This run uses the IHP SG13G2 PDK with a modified .lib file. The gates' delay, capacitance and power values were changed, so the results differ from those of the original IHP SG13G2. The other PDK files (.lef, .gds, wire RC) are unchanged.

`config.mk`:
```
export PLATFORM = ihp-sg13g2
export DESIGN_NAME = nonrestoring_div
export DESIGN_NICKNAME = d
export VERILOG_FILES = /design/src/rtl/nonrestoring_div.sv
export SDC_FILE = /design/constraint.sdc
export NUM_CORES = 1
export LEC_CHECK = 0
export BUFFER_PORTS_ARGS = -buffer_cell sg13g2_buf_2
export CORE_ASPECT_RATIO = 0.7
export CORE_MARGIN = 35
export CORE_UTILIZATION = 60
export DETAILED_ROUTE_END_ITERATION = 10
export GPL_ROUTABILITY_DRIVEN = 0
export LIB_FILES = /design/modified/sg13g2_stdcell_typ_1p20V_25C.lib
export PLACE_DENSITY_LB_ADDON = 0.15
export SKIP_CTS_REPAIR_TIMING = 1
export SLEW_MARGIN = 20
export SYNTH_ARGS = -nofsm -noshare
export SYNTH_HDL_FRONTEND = slang
export SYNTH_SLANG_ARGS = --single-unit
```
`constraint.sdc`:
```
create_clock -name clk -period 5.7 [get_ports clk]
set_clock_uncertainty 0.05 [all_clocks]
set_input_delay 0.855 -clock clk [delete_from_list [all_inputs] [get_ports clk]]
set_output_delay 0.855 -clock clk [all_outputs]
set_load 0.01 [all_outputs]
```
`src/rtl/nonrestoring_div.sv`:
```
// Multi-cycle non-restoring divider: one quotient bit per cycle, then a single fix-up cycle.
// Define DIV_SIGNED_EN for two's-complement operands; leave it undefined for unsigned division.
`timescale 1ns/1ps
module nonrestoring_div #(
    parameter int WIDTH = 16
) (
    input  logic             clk,
    input  logic             rst_n,
    input  logic             start,
    input  logic [WIDTH-1:0] dividend,
    input  logic [WIDTH-1:0] divisor,
    output logic             busy,
    output logic             done,
    output logic [WIDTH-1:0] quotient,
    output logic [WIDTH-1:0] remainder,
    output logic             div_by_zero
);

    localparam int               CNT_W    = $clog2(WIDTH + 1);
    localparam logic [CNT_W-1:0] CNT_LOAD = CNT_W'(WIDTH);
    localparam logic [CNT_W-1:0] CNT_ONE  = CNT_W'(1);

    typedef enum logic [1:0] {IDLE, ITER, FIX, DONE} state_t;

    state_t                 state, state_next;
    logic [CNT_W-1:0]       count;
    logic signed [WIDTH:0]  part_rem, rem_shift, rem_step, dvs_ext;
    logic [WIDTH-1:0]       work_q, dvs_mag, dvd_load, dvs_load;
    logic [WIDTH-1:0]       rem_fix, q_final, r_final;
    logic                   dvs_zero;
    logic                   accept;

`ifdef DIV_SIGNED_EN
    logic dvd_neg, quo_neg;

    function automatic logic [WIDTH-1:0] magnitude(input logic [WIDTH-1:0] v);
        return v[WIDTH-1] ? (~v + 1'b1) : v;
    endfunction

    function automatic logic [WIDTH-1:0] apply_sign(input logic [WIDTH-1:0] v, input logic neg);
        return neg ? (~v + 1'b1) : v;
    endfunction

    assign dvd_load = magnitude(dividend);
    assign dvs_load = magnitude(divisor);
    // Zero divisor leaves work_q all ones, but a negative dividend would flip it, so force it.
    assign q_final  = dvs_zero ? '1 : apply_sign(work_q, quo_neg);
    assign r_final  = apply_sign(rem_fix, dvd_neg);
`else
    assign dvd_load = dividend;
    assign dvs_load = divisor;
    assign q_final  = dvs_zero ? '1 : work_q;
    assign r_final  = rem_fix;
`endif

    assign accept = (state == IDLE) && start;

    // The shifted value may wrap in WIDTH+1 bits, but the add/sub result always lands in [-D, D).
    assign dvs_ext   = signed'({1'b0, dvs_mag});
    assign rem_shift = signed'({part_rem[WIDTH-1:0], work_q[WIDTH-1]});
    assign rem_step  = part_rem[WIDTH] ? (rem_shift + dvs_ext) : (rem_shift - dvs_ext);
    assign rem_fix   = part_rem[WIDTH-1:0] + (part_rem[WIDTH] ? dvs_mag : '0);

    assign busy = (state == ITER) || (state == FIX);
    assign done = (state == DONE);

    always_comb begin
        state_next = state;
        case (state)
            IDLE:    if (start) state_next = ITER;
            ITER:    if (count == CNT_ONE) state_next = FIX;
            FIX:     state_next = DONE;
            DONE:    state_next = IDLE;
            default: state_next = IDLE;
        endcase
    end

    always_ff @(posedge clk or negedge rst_n) begin
        if (!rst_n) begin
            state       <= IDLE;
            count       <= '0;
            quotient    <= '0;
            remainder   <= '0;
            div_by_zero <= 1'b0;
        end else begin
            state <= state_next;
            if (accept) begin
                count <= CNT_LOAD;
            end else if (state == ITER) begin
                count <= count - CNT_ONE;
            end
            if (state == FIX) begin
                quotient    <= q_final;
                remainder   <= r_final;
                div_by_zero <= dvs_zero;
            end
        end
    end

    // Working registers carry no reset; they are always reloaded on an accepted start.
    always_ff @(posedge clk) begin
        if (accept) begin
            part_rem <= '0;
            work_q   <= dvd_load;
            dvs_mag  <= dvs_load;
            dvs_zero <= (divisor == '0);
`ifdef DIV_SIGNED_EN
            dvd_neg  <= dividend[WIDTH-1];
            quo_neg  <= dividend[WIDTH-1] ^ divisor[WIDTH-1];
`endif
        end else if (state == ITER) begin
            part_rem <= rem_step;
            work_q   <= {work_q[WIDTH-2:0], ~rem_step[WIDTH]};
        end
    end

endmodule

```
`ihp-sg13g2_excerpts/config.mk`:
```
# Some lines of ihp-sg13g2/config.mk
# The design's config.mk overrides what is set with ?=.
export DONT_USE_CELLS += \
sg13g2_lgcp_1 \
sg13g2_sighold \
sg13g2_slgcp_1 \
sg13g2_dfrbp_2
export MIN_ROUTING_LAYER    ?= Metal2
export MAX_ROUTING_LAYER    ?= Metal5
```
`ihp-sg13g2_excerpts/tech.lef`:
```
# Some lines of ihp-sg13g2/lef/sg13g2_tech.lef
LAYER Metal1
  TYPE ROUTING ;
  DIRECTION HORIZONTAL ;
  PITCH 0.42 ;
  WIDTH 0.16 ;
END Metal1
LAYER Metal2
  TYPE ROUTING ;
  DIRECTION VERTICAL ;
  PITCH 0.48 ;
  WIDTH 0.20 ;
END Metal2
LAYER Metal3
  TYPE ROUTING ;
  DIRECTION HORIZONTAL ;
  PITCH 0.42 ;
  WIDTH 0.20 ;
END Metal3
LAYER Metal4
  TYPE ROUTING ;
  DIRECTION VERTICAL ;
  PITCH 0.48 ;
  WIDTH 0.20 ;
END Metal4
LAYER Metal5
  TYPE ROUTING ;
  DIRECTION HORIZONTAL ;
  PITCH 0.42 ;
  WIDTH 0.20 ;
END Metal5
# Some lines of ihp-sg13g2/lef/sg13g2_stdcell.lef
SITE CoreSite
  CLASS CORE ;
  SIZE 0.48 BY 3.78 ;
END CoreSite
```
`ihp-sg13g2_excerpts/setRC.tcl`:
```
# Some lines of ihp-sg13g2/setRC.tcl
# kohm/um and pF/um, for estimates until the routed wires are extracted.
set_layer_rc -layer Metal2 -resistance 2.53519E-03 -capacitance 1.69121E-04
set_layer_rc -layer Metal3 -resistance 1.54329E-03 -capacitance 1.82832E-04
set_layer_rc -layer Metal4 -resistance 6.31424E-04 -capacitance 1.66454E-04
set_layer_rc -layer Metal5 -resistance 6.84051E-04 -capacitance 8.57431E-05
set_wire_rc -signal -resistance 2.07259E-03 -capacitance 1.73072E-04
set_wire_rc -clock -resistance 2.48603E-03 -capacitance 1.44812E-04
```
`ihp-sg13g2_excerpts/modified/cells.lib`:
```
/* modified .lib: these are not the original PDK's values */
/* An excerpt, not the whole library; the values are the modified ones that the flow read. It holds,
   for a selection of cell families, the type with the most total area after synthesis of run 1. It
   also covers part of the worst setup path after layout of run 1. Delay tables are given for some
   arcs of that path, cut to the rows and columns near its slews and loads. Of an arc's conditions,
   only those that set its delay on the path are kept. The other tables are samples, cut to their
   first index points. Everything else is left out. */
/* /design/modified/sg13g2_stdcell_typ_1p20V_25C.lib (modified) */
library (sg13g2_stdcell_typ_1p20V_25C) {
  delay_model : table_lookup;
  capacitive_load_unit (1,pf);
  leakage_power_unit : "1pW";
  time_unit : "1ns";
  voltage_unit : "1V";
  nom_voltage : 1.2;
  power_lut_template (POWER_7x7ds1) {
    variable_1 : input_transition_time;
    variable_2 : total_output_net_capacitance;
  }
  lu_table_template (TIMING_DELAY_7x7ds1) {
    variable_1 : input_net_transition;
    variable_2 : total_output_net_capacitance;
  }
  power_lut_template (passive_POWER_7x1ds1) {
    variable_1 : input_transition_time;
  }
  cell (sg13g2_a21oi_1) {
    area : 9.072;
    cell_leakage_power : 115.622;
    pin (Y) {
      direction : "output";
      function : "!((A1*A2)+B1)";
    }
    pin (A1) {
      direction : "input";
      capacitance : 0.00424963;
    }
    pin (A2) {
      direction : "input";
      capacitance : 0.00429978;
    }
    pin (B1) {
      direction : "input";
      capacitance : 0.00405839;
    }
  }
  cell (sg13g2_a221oi_1) {
    area : 14.5152;
    pin (Y) {
      direction : "output";
      function : "!((A1*A2)+(B1*B2)+C1)";
      timing () {
        related_pin : "B1";
        timing_sense : negative_unate;
        timing_type : combinational;
        when : "(A1 * !A2 * B2 * !C1)";
        cell_fall (TIMING_DELAY_7x7ds1) {
          index_1 ("0.174, 0.3294");
          index_2 ("0.001, 0.0234");
          values ( \
            "0.148884, 0.336937", \
            "0.191665, 0.427981" \
          );
        }
      }
    }
    pin (A1) {
      direction : "input";
      capacitance : 0.00418284;
    }
    pin (A2) {
      direction : "input";
      capacitance : 0.00423348;
    }
    pin (B1) {
      direction : "input";
      capacitance : 0.00412359;
    }
    pin (B2) {
      direction : "input";
      capacitance : 0.00425903;
    }
    pin (C1) {
      direction : "input";
      capacitance : 0.00402682;
    }
  }
  cell (sg13g2_and2_1) {
    area : 9.072;
    cell_leakage_power : 231.185;
    pin (X) {
      direction : "output";
      function : "(A*B)";
      timing () {
        related_pin : "A";
        timing_sense : positive_unate;
        timing_type : combinational;
        cell_rise (TIMING_DELAY_7x7ds1) {
          index_1 ("0.0186, 0.0966");
          index_2 ("0.001, 0.0234");
          values ( \
            "0.0769051, 0.156695", \
            "0.114245, 0.195164" \
          );
        }
      }
    }
    pin (A) {
      direction : "input";
      capacitance : 0.00284767;
    }
    pin (B) {
      direction : "input";
      capacitance : 0.00284045;
    }
  }
  cell (sg13g2_buf_1) {
    area : 7.2576;
    cell_leakage_power : 99.2853;
    pin (X) {
      direction : "output";
      function : "A";
      timing () {
        related_pin : "A";
        timing_sense : positive_unate;
        timing_type : combinational;
        cell_fall (TIMING_DELAY_7x7ds1) {
          index_1 ("0.0966, 0.174, 0.3294");
          index_2 ("0.001, 0.0234, 0.039");
          values ( \
            "0.0889006, 0.147821, 0.184168", \
            "0.109638, 0.170003, 0.206463", \
            "0.138034, 0.202373, 0.238734" \
          );
        }
      }
    }
    pin (A) {
      direction : "input";
      capacitance : 0.00237656;
    }
  }
  cell (sg13g2_dfrbpq_1) {
    area : 48.9888;
    cell_leakage_power : 474.78;
    pin (Q) {
      direction : "output";
      function : "IQ";
      timing () {
        related_pin : "CLK";
        timing_sense : non_unate;
        timing_type : rising_edge;
        cell_fall (TIMING_DELAY_7x7ds1) {
          index_1 ("0.0186, 0.0966");
          index_2 ("0.0234, 0.039, 0.0648");
          values ( \
            "0.200753, 0.233982, 0.288825", \
            "0.236979, 0.270339, 0.325153" \
          );
        }
      }
    }
    pin (CLK) {
      direction : "input";
      capacitance : 0.00332362;
      internal_power () {
        rise_power (passive_POWER_7x1ds1) {
          index_1 ("0.0186, 0.0966");
          values ( \
            "0.012041, 0.0116199" \
          );
        }
      }
    }
    pin (D) {
      direction : "input";
      capacitance : 0.00170354;
    }
    pin (RESET_B) {
      direction : "input";
      capacitance : 0.00610399;
    }
    ff (IQ,IQN) {
      clear : "RESET_B'";
      clocked_on : "CLK";
      next_state : "D";
    }
  }
  cell (sg13g2_inv_1) {
    area : 5.4432;
    cell_leakage_power : 76.2339;
    pin (Y) {
      direction : "output";
      function : "!(A)";
      timing () {
        related_pin : "A";
        timing_sense : negative_unate;
        timing_type : combinational;
        cell_rise (TIMING_DELAY_7x7ds1) {
          index_1 ("0.0186, 0.0966, 0.174");
          index_2 ("0.001, 0.0234");
          values ( \
            "0.0238551, 0.0984804", \
            "0.0462067, 0.14776", \
            "0.0573728, 0.186795" \
          );
        }
      }
    }
    pin (A) {
      direction : "input";
      capacitance : 0.00321154;
    }
  }
  cell (sg13g2_mux2_1) {
    area : 18.144;
    cell_leakage_power : 194.608;
    pin (X) {
      direction : "output";
      function : "(!S*A0)+(S*A1)";
      timing () {
        related_pin : "A0";
        timing_sense : positive_unate;
        timing_type : combinational;
        cell_rise (TIMING_DELAY_7x7ds1) {
          index_1 ("0.0186, 0.0966");
          index_2 ("0.001, 0.0234, 0.039");
          values ( \
            "0.116644, 0.220909, 0.286447", \
            "0.169077, 0.273834, 0.339514" \
          );
        }
      }
    }
    pin (A0) {
      direction : "input";
      capacitance : 0.00336447;
    }
    pin (A1) {
      direction : "input";
      capacitance : 0.00349038;
    }
    pin (S) {
      direction : "input";
      capacitance : 0.00611088;
    }
  }
  cell (sg13g2_nand2_1) {
    area : 7.2576;
    cell_leakage_power : 64.184;
    pin (Y) {
      direction : "output";
      function : "!(A*B)";
      timing () {
        related_pin : "B";
        timing_sense : negative_unate;
        timing_type : combinational;
        cell_fall (TIMING_DELAY_7x7ds1) {
          index_1 ("0.6408, 1.263, 2.5074");
          index_2 ("0.001, 0.0234");
          values ( \
            "0.158746, 0.445121", \
            "0.205885, 0.6054", \
            "0.274973, 0.825236" \
          );
        }
      }
    }
    pin (A) {
      direction : "input";
      capacitance : 0.0031168;
    }
    pin (B) {
      direction : "input";
      capacitance : 0.00321637;
    }
  }
  cell (sg13g2_nor2_1) {
    area : 7.2576;
    cell_leakage_power : 102.825;
    pin (Y) {
      direction : "output";
      function : "!(A+B)";
    }
    pin (A) {
      direction : "input";
      capacitance : 0.00349678;
    }
    pin (B) {
      direction : "input";
      capacitance : 0.00335692;
    }
  }
  cell (sg13g2_nor3_1) {
    area : 9.072;
    pin (Y) {
      direction : "output";
      function : "!(A+B+C)";
      timing () {
        related_pin : "C";
        timing_sense : negative_unate;
        timing_type : combinational;
        cell_fall (TIMING_DELAY_7x7ds1) {
          index_1 ("0.0966, 0.174, 0.3294");
          index_2 ("0.001, 0.0234, 0.039");
          values ( \
            "0.0820425, 0.206636, 0.269321", \
            "0.103472, 0.266052, 0.339673", \
            "0.130093, 0.354477, 0.449587" \
          );
        }
      }
    }
    pin (A) {
      direction : "input";
      capacitance : 0.00346263;
    }
    pin (B) {
      direction : "input";
      capacitance : 0.0034756;
    }
    pin (C) {
      direction : "input";
      capacitance : 0.00333357;
    }
  }
  cell (sg13g2_o21ai_1) {
    area : 9.072;
    cell_leakage_power : 110.177;
    pin (Y) {
      direction : "output";
      function : "!((A1+A2)*B1)";
      timing () {
        related_pin : "A1";
        timing_sense : negative_unate;
        timing_type : combinational;
        cell_rise (TIMING_DELAY_7x7ds1) {
          index_1 ("0.0966, 0.174, 0.3294");
          index_2 ("0.001, 0.0234");
          values ( \
            "0.101069, 0.271394", \
            "0.120717, 0.300791", \
            "0.148591, 0.354592" \
          );
        }
      }
      internal_power () {
        related_pin : "B1";
        rise_power (POWER_7x7ds1) {
          index_1 ("0.0186, 0.0966, 0.174");
          index_2 ("0.001, 0.0234, 0.039");
          values ( \
            "0.00115651, 0.00150723, 0.00150202", \
            "0.00105178, 0.00134604, 0.00137266", \
            "0.00115304, 0.00124726, 0.00134038" \
          );
        }
      }
    }
    pin (A1) {
      direction : "input";
      capacitance : 0.00485503;
    }
    pin (A2) {
      direction : "input";
      capacitance : 0.00481046;
    }
    pin (B1) {
      direction : "input";
      capacitance : 0.00462187;
    }
  }
  cell (sg13g2_or2_1) {
    area : 9.072;
    cell_leakage_power : 89.6181;
    pin (X) {
      direction : "output";
      function : "(A+B)";
      timing () {
        related_pin : "A";
        timing_sense : positive_unate;
        timing_type : combinational;
        cell_fall (TIMING_DELAY_7x7ds1) {
          index_1 ("0.0966, 0.174, 0.3294");
          index_2 ("0.0234, 0.039, 0.0648");
          values ( \
            "0.266332, 0.317538, 0.399737", \
            "0.297842, 0.349441, 0.431832", \
            "0.344925, 0.397296, 0.480112" \
          );
        }
      }
    }
    pin (A) {
      direction : "input";
      capacitance : 0.00271563;
    }
    pin (B) {
      direction : "input";
      capacitance : 0.00252683;
    }
  }
  cell (sg13g2_tiehi) {
    area : 7.2576;
    cell_leakage_power : 98.7124;
    pin (L_HI) {
      direction : "output";
      function : "1";
    }
  }
  cell (sg13g2_xnor2_1) {
    area : 14.5152;
    cell_leakage_power : 288.255;
    pin (Y) {
      direction : "output";
      function : "!(A^B)";
      timing () {
        related_pin : "A";
        timing_sense : non_unate;
        timing_type : combinational;
        cell_fall (TIMING_DELAY_7x7ds1) {
          index_1 ("0.174, 0.3294, 0.6408");
          index_2 ("0.001, 0.0234, 0.039");
          values ( \
            "0.162142, 0.358968, 0.473579", \
            "0.205982, 0.448142, 0.575866", \
            "0.263027, 0.588078, 0.743767" \
          );
        }
      }
      internal_power () {
        related_pin : "B";
        rise_power (POWER_7x7ds1) {
          index_1 ("0.0186, 0.0966");
          index_2 ("0.001, 0.0234");
          values ( \
            "0.0081933, 0.00815925", \
            "0.00784599, 0.00800837" \
          );
        }
      }
    }
    pin (A) {
      direction : "input";
      capacitance : 0.00725211;
    }
    pin (B) {
      direction : "input";
      capacitance : 0.00656392;
    }
  }
}
```
Results with the modified .lib:
# [The excerpt's cells in the synthesized netlist of run 1]
[synth_cells_by_type] lib_cell="dfrbpq_1" count=90 total_area_um2=4409.0
[synth_cells_by_type] lib_cell="xnor2_1" count=52 total_area_um2=754.8
[synth_cells_by_type] lib_cell="o21ai_1" count=77 total_area_um2=698.5
[synth_cells_by_type] lib_cell="nand2_1" count=95 total_area_um2=689.5
[synth_cells_by_type] lib_cell="a21oi_1" count=45 total_area_um2=408.2
[synth_cells_by_type] lib_cell="buf_1" count=43 total_area_um2=312.1
[synth_cells_by_type] lib_cell="nor2_1" count=41 total_area_um2=297.6
[synth_cells_by_type] lib_cell="nor3_1" count=29 total_area_um2=263.1
[synth_cells_by_type] lib_cell="mux2_1" count=11 total_area_um2=199.6
[synth_cells_by_type] lib_cell="and2_1" count=20 total_area_um2=181.4
[synth_cells_by_type] lib_cell="inv_1" count=31 total_area_um2=168.7
[synth_cells_by_type] lib_cell="a221oi_1" count=11 total_area_um2=159.7
[synth_cells_by_type] lib_cell="or2_1" count=6 total_area_um2=54.4
[synth_cells_by_type] lib_cell="tiehi" count=1 total_area_um2=7.3
[synth_cells_by_type] lib_cell="other types (27)" count=167 total_area_um2=2116.6
[synth_cells_by_type] lib_cell="total" count=719 total_area_um2=10720.5

# [Slew, load and delay along the final worst setup path of run 1]
# Loads are pin plus wire capacitance. Wire resistance can move a delay away from a plain table lookup.
[layout_launch] path_kind="register to register" launch_clock_arrival_ns=0.3155
[layout_path_arcs] lib_cell="dfrbpq_1" arc="CLK -> Q" edge_in_out="rise -> fall" input_wire_delay_ns=0.0000 input_transition_ns=0.0310 load_pF=0.0311 cell_delay_ns=0.2225 out_arrival_ns=0.5381
[layout_path_arcs] lib_cell="buf_1" arc="A -> X" edge_in_out="fall -> fall" input_wire_delay_ns=0.0002 input_transition_ns=0.0967 load_pF=0.0381 cell_delay_ns=0.1817 out_arrival_ns=0.7200
[layout_path_arcs] lib_cell="a22oi_1" arc="A2 -> Y" edge_in_out="fall -> rise" input_wire_delay_ns=0.0002 input_transition_ns=0.1281 load_pF=0.0102 cell_delay_ns=0.2387 out_arrival_ns=0.9590
[layout_path_arcs] lib_cell="nor3_1" arc="C -> Y" edge_in_out="rise -> fall" input_wire_delay_ns=0.0001 input_transition_ns=0.1937 load_pF=0.0168 cell_delay_ns=0.2267 out_arrival_ns=1.1858
[layout_path_arcs] lib_cell="o21ai_1" arc="A2 -> Y" edge_in_out="fall -> rise" input_wire_delay_ns=0.0003 input_transition_ns=0.1658 load_pF=0.0223 cell_delay_ns=0.2908 out_arrival_ns=1.4769
[layout_path_arcs] lib_cell="a221oi_1" arc="B1 -> Y" edge_in_out="rise -> fall" input_wire_delay_ns=0.0002 input_transition_ns=0.2727 load_pF=0.0131 cell_delay_ns=0.2945 out_arrival_ns=1.7716
[layout_path_arcs] lib_cell="o21ai_1" arc="A1 -> Y" edge_in_out="fall -> rise" input_wire_delay_ns=0.0001 input_transition_ns=0.2300 load_pF=0.0151 cell_delay_ns=0.2502 out_arrival_ns=2.0220
[layout_path_arcs] lib_cell="a221oi_1" arc="A2 -> Y" edge_in_out="rise -> fall" input_wire_delay_ns=0.0002 input_transition_ns=0.2052 load_pF=0.0037 cell_delay_ns=0.2042 out_arrival_ns=2.2264
[layout_path_arcs] lib_cell="or2_1" arc="A -> X" edge_in_out="fall -> fall" input_wire_delay_ns=0.0000 input_transition_ns=0.1558 load_pF=0.0362 cell_delay_ns=0.3321 out_arrival_ns=2.5586
[layout_path_arcs] lib_cell="o21ai_1" arc="A2 -> Y" edge_in_out="fall -> rise" input_wire_delay_ns=0.0010 input_transition_ns=0.1756 load_pF=0.0059 cell_delay_ns=0.1568 out_arrival_ns=2.7164
[layout_path_arcs] lib_cell="nand4_1" arc="B -> Y" edge_in_out="rise -> fall" input_wire_delay_ns=0.0001 input_transition_ns=0.1202 load_pF=0.0172 cell_delay_ns=0.3242 out_arrival_ns=3.0406
[layout_path_arcs] lib_cell="a221oi_1" arc="B1 -> Y" edge_in_out="fall -> rise" input_wire_delay_ns=0.0001 input_transition_ns=0.2992 load_pF=0.0342 cell_delay_ns=0.7496 out_arrival_ns=3.7904
[layout_path_arcs] lib_cell="nand2_1" arc="B -> Y" edge_in_out="rise -> fall" input_wire_delay_ns=0.0007 input_transition_ns=0.7284 load_pF=0.0057 cell_delay_ns=0.2289 out_arrival_ns=4.0200
[layout_path_arcs] lib_cell="a221oi_1" arc="A2 -> Y" edge_in_out="fall -> rise" input_wire_delay_ns=0.0000 input_transition_ns=0.1672 load_pF=0.0104 cell_delay_ns=0.3872 out_arrival_ns=4.4072
[layout_path_arcs] lib_cell="xnor2_1" arc="A -> Y" edge_in_out="rise -> fall" input_wire_delay_ns=0.0002 input_transition_ns=0.2979 load_pF=0.0080 cell_delay_ns=0.2695 out_arrival_ns=4.6769
[layout_path_arcs] lib_cell="o21ai_1" arc="A2 -> Y" edge_in_out="fall -> rise" input_wire_delay_ns=0.0001 input_transition_ns=0.1567 load_pF=0.0044 cell_delay_ns=0.1379 out_arrival_ns=4.8149
[layout_capture] arrival_ns=4.8149 required_time_ns=5.8334 slack_ns=1.0185

Results with the modified .lib:
==> results.cfg, run 1 <==
[routing]
wl_metal2_um = 12600
viasPerCell = 6.20
vias = 5348
post_drt_wl_per_cell_um = 26.3
drt-total-wl_um = 22700
wl_metal3_um = 9270
metal4_length_um = 812
ant_nets = 0
drcViolationCount = 0
drt-initial-drc-count = 316
top_layer = Metal4
drt_pre_antenna_iters = 6

[yosys]
ys.flop_type = dfrbpq_1
yosysMostFrequentCell = nand2_1
yosys_warnings = 1
synth_area_sq_um = 10700
netlist_top_cells_area = dfrbpq_1 41%, xnor2_1 7.0%, o21ai_1 6.5%
synth_cell_type_count = 41
synth-compound-area-share = 0.153
synth_top_area_cell = dfrbpq_1
synthSimpleGateAreaFrac = 0.234
syn_inst = 719
synth_seq_cells = 90
avgSynthCellArea_sq_um = 14.9
synth_top_area_frac = 0.411
synth_seq_area_share = 0.411
ys_top_cells_by_count = 95 x nand2_1, 90 x dfrbpq_1, 77 x o21ai_1
synth_mux_area_frac = 0.0223
synth-xor-area-share = 0.0934
synth_comb_area_leader = simple AND/OR/NAND/NOR gates

[global_route]
overflow = 0
grt_max_degree = 17
grt_pass1_vias = 5288
grt_pass1_wl_um = 35100
antenna_found_initial = 0
track_usage = 0.0715

[sta]
timing.fmax_mhz = 214
relSlewSlack = 0.710
fin_tns_setup_ns = 0
final.setup.worst_slack_ns = 1.02
finalSetupViolCount = 0
min_period_ns = 4.68
post-route-period-util = 0.821
rsz0062_at_grt = no
hold_ws_ns = 0.254
finalMaxSlewViolations = 0
finalHoldViolations = 0
worstMarginPinSlew_ns = 0.728
drv_fanout = 1

[setup_path]
cp-end-kind = register
r2r-start = dvs_mag[0]
r2r_cells = 15
cp_top_family = compound AO/OA/AOI/OAI gates
crit_type = reg -> reg
setup.reg_to_reg.worst_slack_ns = 1.02
cp.required_ns = 5.83
critical_path_arrival_ns = 4.81
r2r_end = remainder[15]
cp_max_fo = 7
max_stage_delay_ns = 0.75
worst-path-buf-inv = 1
cp_slowest_cell = a221oi_1
startpoint_type = register
crit_chain = buf_1 > a22oi_1 > nor3_1 > o21ai_1 > a221oi_1 > o21ai_1 > a221oi_1 > or2_1 > o21ai_1 > nand4_1 > a221oi_1 > nand2_1 > a221oi_1 > xnor2_1 > o21ai_1

[worst_hold_path]
hold_start = remainder[2]
hold_path_depth = 2
min_path_type = reg -> reg
hold_end = remainder[2]

[job]
maxCapViolations = 0

[placed_design]
hpwl_um = 17800
dp_slack_ns = 1.21
portBuffers = 69

[clock_tree]
numCtsBuffers = 17
cts.clk_slew.worst_paths_ns = 0.03
cts_tree = done
cts-htree-levels = 4
insertion_delay_ns = 0.32
cts_root_buf = buf_8
cts_sinks = 90
cts_max_path_buffers = 2

[run_status]
status = complete, but fails checks
violations = fanout limit

[cells_and_area]
drive_gt1_frac = 0.132
final_core_util = 0.725
nets = 894
insertedDiodeCount = 0
area_delta_synth_final_pct = 14.0

[floorplanning]
die-area_sq_um = 41800
tap_cells = 0
die-width_um = 230
start_util = 0.636
die_h_um = 182
rows = 28
io_pins = 70
fp.coreArea_sq_um = 16900
-- tightest hold or removal path, delay by kind of cell (launching register included) --
kind            cells  cell delay [ns]
compound gates      1             0.05
flops               1             0.17
simple gates        1             0.05
-- worst max path at each step --
stage / from / end / slack [ns] / cells after the start
2_1_floorplan: dvs_mag[0] / work_q[0] / 1.79 / 15
6_report: dvs_mag[0] / remainder[15] / 1.02 / 15
3_3_place_gp: dvs_mag[0] / remainder[15] / 1.37 / 15
4_1_cts: dvs_mag[0] / remainder[15] / 1.11 / 15
3_5_place_dp: dvs_mag[0] / remainder[15] / 1.21 / 15
5_1_grt: dvs_mag[0] / remainder[15] / 0.72 / 15
-- flip-flops by register name, indices dropped and copies added (netlist names), 2 cells and up --
signal,count
count,5
dvs_mag,16
part_rem,17
quotient,16
remainder,16
state,2
work_q,16
-- cell type report --
type | count | area (sq um)
Clock buffer | 17 | 749
Fill cell | 788 | 4640
Multi-Input combinational cell | 533 | 5390
Timing Repair Buffer | 132 | 1080
Clock inverter | 6 | 32.7
Tie cell | 50 | 363
Inverter | 35 | 198
Sequential cell | 90 | 4410
-- metal layers --
metal,GRT usage,vias to the layer above
Metal1,-,2741
Metal2,0.181,2413
Metal3,0.111,194
Metal4,0.00112,0
Metal5,0,-
-- per-stage QoR --
stage,instance area (sq um),instances
final,12200,863
after global routing,12200,863
after CTS,12200,863
after detailed placement,11400,840
after global placement,11400,840
after floorplan,11100,768
-- placed cells by master (no fill, tap or decap), types with 37 or more instances in the layout --
master | Yosys | layout
nand2_1 | 95 | 95
inv_1 | 31 | 37
nor2_1 | 41 | 41
xnor2_1 | 52 | 52
a21oi_1 | 45 | 45
buf_1 | 43 | 63
tiehi | 1 | 50
dfrbpq_1 | 90 | 90
buf_2 | 1 | 69
o21ai_1 | 77 | 77
-- cell families after synthesis --
logic type,after synthesis
simple gates,286
buf+inv,95
other cells,1
mux,13
compound gates,165
xor+xnor,69
flops,90
Power of run 1 is not shown: default switching activity piles up to over one toggle a cycle in this logic, so the estimate is an artifact.
==> run 2, diff against run 1 <==
--- a/config.mk
+++ b/config.mk
@@ -8,7 +8,7 @@
 export BUFFER_PORTS_ARGS = -buffer_cell sg13g2_buf_2
 export CORE_ASPECT_RATIO = 0.7
 export CORE_MARGIN = 35
-export CORE_UTILIZATION = 60
+export CORE_UTILIZATION = 54
 export DETAILED_ROUTE_END_ITERATION = 10
 export GPL_ROUTABILITY_DRIVEN = 0
 export LIB_FILES = /design/modified/sg13g2_stdcell_typ_1p20V_25C.lib
==> constraint.sdc (replaced) <==
create_clock -name clk -period 4.15 [get_ports clk]
set_clock_uncertainty 0.05 [all_clocks]
set_input_delay 0.6225 -clock clk [delete_from_list [all_inputs] [get_ports clk]]
set_output_delay 0.6225 -clock clk [all_outputs]
set_load 0.01 [all_outputs]
Results with the modified .lib:
==> run 2 against run 1 <==
  * First-iteration DRC count is 14% higher
  * Largest cell class unchanged
  * The flow still finishes with violations (fanout limit)
  * Global-route usage is 0.57 points lower
  * Setup slack worse by 0.89 ns
  * Final cell count is 2.1% higher
  * Register-to-register slack worse by 0.89 ns
  * Wire length is 1.6% higher
  * Worst hold slack worse by 0.0028 ns
  * Core utilization is 7.4 points lower
  * Die area is 7.2% higher
==> results.cfg, run 2 (synthesis results as in run 1) <==
[cells_and_area]
area_delta_synth_final_pct = 15.6
final_cell_mix = 95 x nand2_1, 90 x dfrbpq_1, 77 x o21ai_1, 76 x buf_1, 73 x buf_2
largest_register_ffs = 17
insertedDiodeCount = 0
drive_gt1_frac = 0.138
fillers = 978
nets = 912
final_common_cell = nand2_1
largest_register = part_rem

[run_status]
violations = fanout limit
status = complete, but fails checks

[floorplanning]
io_pins = 70
die-area_sq_um = 44800
start_util = 0.563
rows = 30
tap_cells = 0
die_h_um = 188
die-width_um = 238
fp.coreArea_sq_um = 19100

[routing]
post_drt_wl_per_cell_um = 26.1
drt-total-wl_um = 23000
top_layer = Metal4
drcViolationCount = 0
wl_metal2_um = 12300
vias = 5452
wl_metal3_um = 9830
viasPerCell = 6.19
metal4_length_um = 861
drt_pre_antenna_iters = 4
ant_nets = 0
drt-initial-drc-count = 359

[setup_path]
cp.required_ns = 4.29
startpoint_type = register
endpoint = work_q[0]
r2r-start = dvs_mag[0]
critical_path_arrival_ns = 4.16
setup.reg_to_reg.worst_slack_ns = 0.13
cp-end-kind = register
cp_max_fo = 7
crit_type = reg -> reg
crit_start = dvs_mag[0]
r2r_end = work_q[0]
r2r_cells = 17

[clock_tree]
numCtsBuffers = 17
insertion_delay_ns = 0.32
cts_tree = done
cts.clk_slew.worst_paths_ns = 0.03
cts_root_buf = buf_8
cts-htree-levels = 4
cts_max_path_buffers = 2
cts_sinks = 90

[global_route]
grt_pass1_vias = 5359
overflow = 0
track_usage = 0.0659
grt_pass1_wl_um = 35000
antenna_found_initial = 0
grt_max_degree = 17

[sta]
fin_tns_setup_ns = 0
finalSetupViolCount = 0
timing.fmax_mhz = 249
worstMarginPinSlew_ns = 0.499
drv_fanout = 1
relSlewSlack = 0.801
finalHoldViolations = 0
min_period_ns = 4.02
finalMaxSlewViolations = 0
rsz0062_at_grt = yes
post-route-period-util = 0.969

[worst_hold_path]
min_path_type = reg -> reg

[placed_design]
portBuffers = 69
hpwl_um = 18200

[job]
maxCapViolations = 0
-- run 2: per-stage QoR --
stage          utilization  setup WS, ns  cells  instance area (sq um)  hold slack [ns]
2_1_floorplan            -         0.244    768                  11100            0.245
3_3_place_gp         0.607         0.381    853                  11600            0.243
3_5_place_dp         0.607        0.0913    853                  11600            0.247
4_1_cts              0.648        0.0780    876                  12300            0.256
5_1_grt              0.651       -0.0644    881                  12400            0.266
6_report             0.651         0.127    881                  12400            0.251
-- run 2: worst min path at each step --
| stage | start | end | slack (ns) | depth (start not counted) |
|---|---|---|---|---|
| global placement | remainder[3] | remainder[3] | 0.24 | 2 |
| detailed placement | remainder[3] | remainder[3] | 0.25 | 2 |
| finish | remainder[3] | remainder[3] | 0.25 | 2 |
| floorplan | count[3] | count[3] | 0.25 | 2 |
| global route | remainder[6] | remainder[6] | 0.27 | 2 |
| CTS | remainder[3] | remainder[3] | 0.26 | 2 |
-- run 2: critical path, cell delays in order, from the launching register on --
cell	delay [ns]
dfrbpq_1	0.23
or4_2	0.46
o21ai_1	0.22
xnor2_1	0.24
buf_2	0.16
a221oi_1	0.13
a22oi_1	0.30
nand4_1	0.25
nand4_1	0.15
buf_1	0.20
a21oi_2	0.13
nor3_1	0.30
nor3_2	0.17
buf_1	0.18
o21ai_1	0.10
nand4_1	0.30
o21ai_1	0.18
nand3_1	0.14
-- run 2: layout make-up --
class / instances / area (sq um) / share of cell area
tie: 50 / 363 / 0.0293
clock inverter: 6 / 32.7 / 0.00264
clock buffer: 17 / 749 / 0.0605
sequential: 90 / 4410 / 0.356
multi-input combinational: 533 / 5410 / 0.436
timing repair buffer: 150 / 1240 / 0.0998
inverter: 35 / 198 / 0.0160
-- run 2: metal layers --
metal	track usage	vias up
Metal5	0	-
Metal4	0	0
Metal3	0.105	196
Metal2	0.165	2471
Metal1	-	2785
Power of run 2 is left out for the same reason.
==> run 3, diff against run 2 <==
==> constraint.sdc (replaced) <==
create_clock -name clk -period 4.15 [get_ports clk]
set_clock_uncertainty 0.05 [all_clocks]
set_input_delay 0.415 -clock clk [delete_from_list [all_inputs] [get_ports clk]]
set_output_delay 0.415 -clock clk [all_outputs]
set_load 0.01 [all_outputs]
Results with the modified .lib:
==> run 3 against run 2 <==
  * The flow still finishes with violations (fanout limit)
  * Sequential share of layout area hardly changed
  * Critical path depth is 1 lower
  * Register-to-register slack better by 0.07 ns
  * Via count is 1.9% lower
  * Die area stayed put
  * Final cell count stayed put
  * Non-clock buffer count stayed put
  * Maximum frequency is 1.7% higher
  * Critical endpoint is now remainder[15]
  * Highest routed layer is now Metal5
==> results.cfg, run 3 (synthesis results as in run 1) <==
[run_status]
status = complete, but fails checks
violations = fanout limit

[global_route]
track_usage = 0.0663
overflow = 0
grt_max_degree = 17
grt_pass1_vias = 5398
antenna_found_initial = 0
grt_pass1_wl_um = 35500

[cells_and_area]
final_cell_mix = 95 x nand2_1, 90 x dfrbpq_1, 77 x o21ai_1, 76 x buf_2, 74 x buf_1
largest_register = part_rem
fillers = 989
nets = 912
largest_register_ffs = 17
insertedDiodeCount = 0
area_delta_synth_final_pct = 15.6
final_common_cell = nand2_1
drive_gt1_frac = 0.142

[routing]
vias = 5350
drcViolationCount = 0
drt_pre_antenna_iters = 5
post_drt_wl_per_cell_um = 25.8
ant_nets = 0
drt-initial-drc-count = 300
viasPerCell = 6.07
drt-total-wl_um = 22800

[placed_design]
portBuffers = 69
hpwl_um = 18100

[floorplanning]
die-area_sq_um = 44800
start_util = 0.563
die-width_um = 238
die_h_um = 188
fp.coreArea_sq_um = 19100
tap_cells = 0
rows = 30
io_pins = 70

[clock_tree]
cts_tree = done
insertion_delay_ns = 0.32
cts_sinks = 90
cts.clk_slew.worst_paths_ns = 0.03
cts_max_path_buffers = 2
numCtsBuffers = 17
cts-htree-levels = 4
cts_root_buf = buf_8

[setup_path]
startpoint_type = register
cp-end-kind = register
critical_path_arrival_ns = 4.09
cp.required_ns = 4.28
r2r_cells = 16
cp_max_fo = 8
crit_type = reg -> reg

[job]
maxCapViolations = 0

[sta]
finalHoldViolations = 0
finalMaxSlewViolations = 0
drv_fanout = 1
finalSetupViolCount = 0
worstMarginPinSlew_ns = 0.465
relSlewSlack = 0.814
fin_tns_setup_ns = 0
post-route-period-util = 0.954
timing.fmax_mhz = 253
min_period_ns = 3.96
rsz0062_at_grt = no

[worst_hold_path]
min_path_type = reg -> reg
hold_path_depth = 2
-- run 3: final timing paths --
kind | start | to | slack (ns)
hold reg to reg | remainder[1] | remainder[1] | 0.25
min in group asynchronous | rst_n | quotient[10] | 0.29
hold / removal | remainder[1] | remainder[1] | 0.25
max in group asynchronous | rst_n | remainder[8] | 3.06
setup / recovery | dvs_mag[1] | remainder[15] | 0.19
setup reg to reg | dvs_mag[1] | remainder[15] | 0.19
-- run 3: area by class of cell --
type | instances | area, sq um | share of cell area
Timing Repair Buffer | 150 | 1230 | 0.0990
Tie cell | 50 | 363 | 0.0293
Clock buffer | 17 | 749 | 0.0605
Clock inverter | 6 | 32.7 | 0.00264
Inverter | 35 | 198 | 0.0160
Sequential cell | 90 | 4410 | 0.356
Multi-Input combinational cell | 533 | 5410 | 0.437
-- run 3: through the flow --
step / instances / area [sq um] / worst slack, ns / utilization / hold WS (ns)
global placement: 850 / 11500 / 0.358 / 0.605 / 0.243
CTS: 873 / 12300 / 0.0204 / 0.646 / 0.240
finish: 881 / 12400 / 0.193 / 0.650 / 0.253
global route: 881 / 12400 / 0.00105 / 0.650 / 0.237
detailed placement: 850 / 11500 / 0.104 / 0.605 / 0.247
floorplan: 768 / 11100 / 0.244 / - / 0.245
-- run 3: layer usage --
| metal | GRT usage | vias up | routed length [um] |
|---|---|---|---|
| Metal1 | - | 2779 | - |
| Metal2 | 0.167 | 2435 | 12600 |
| Metal3 | 0.105 | 134 | 9630 |
| Metal4 | 0 | 2 | 548 |
| Metal5 | 0 | - | 6 |
-- run 3: worst max-delay path, stage by stage, from the launching register on --
cell and delay [ns]:
dfrbpq_1 0.25, nor2_1 0.27, nor3_2 0.20, o21ai_1 0.25, a21oi_2 0.27, o21ai_1 0.21
a221oi_1 0.19, or2_2 0.31, buf_1 0.16, a21oi_1 0.20, o21ai_1 0.11, a221oi_1 0.32
buf_1 0.16, nand2_1 0.10, a221oi_1 0.39, xnor2_1 0.25, o21ai_1 0.13
Power of run 3 is left out for the same reason.
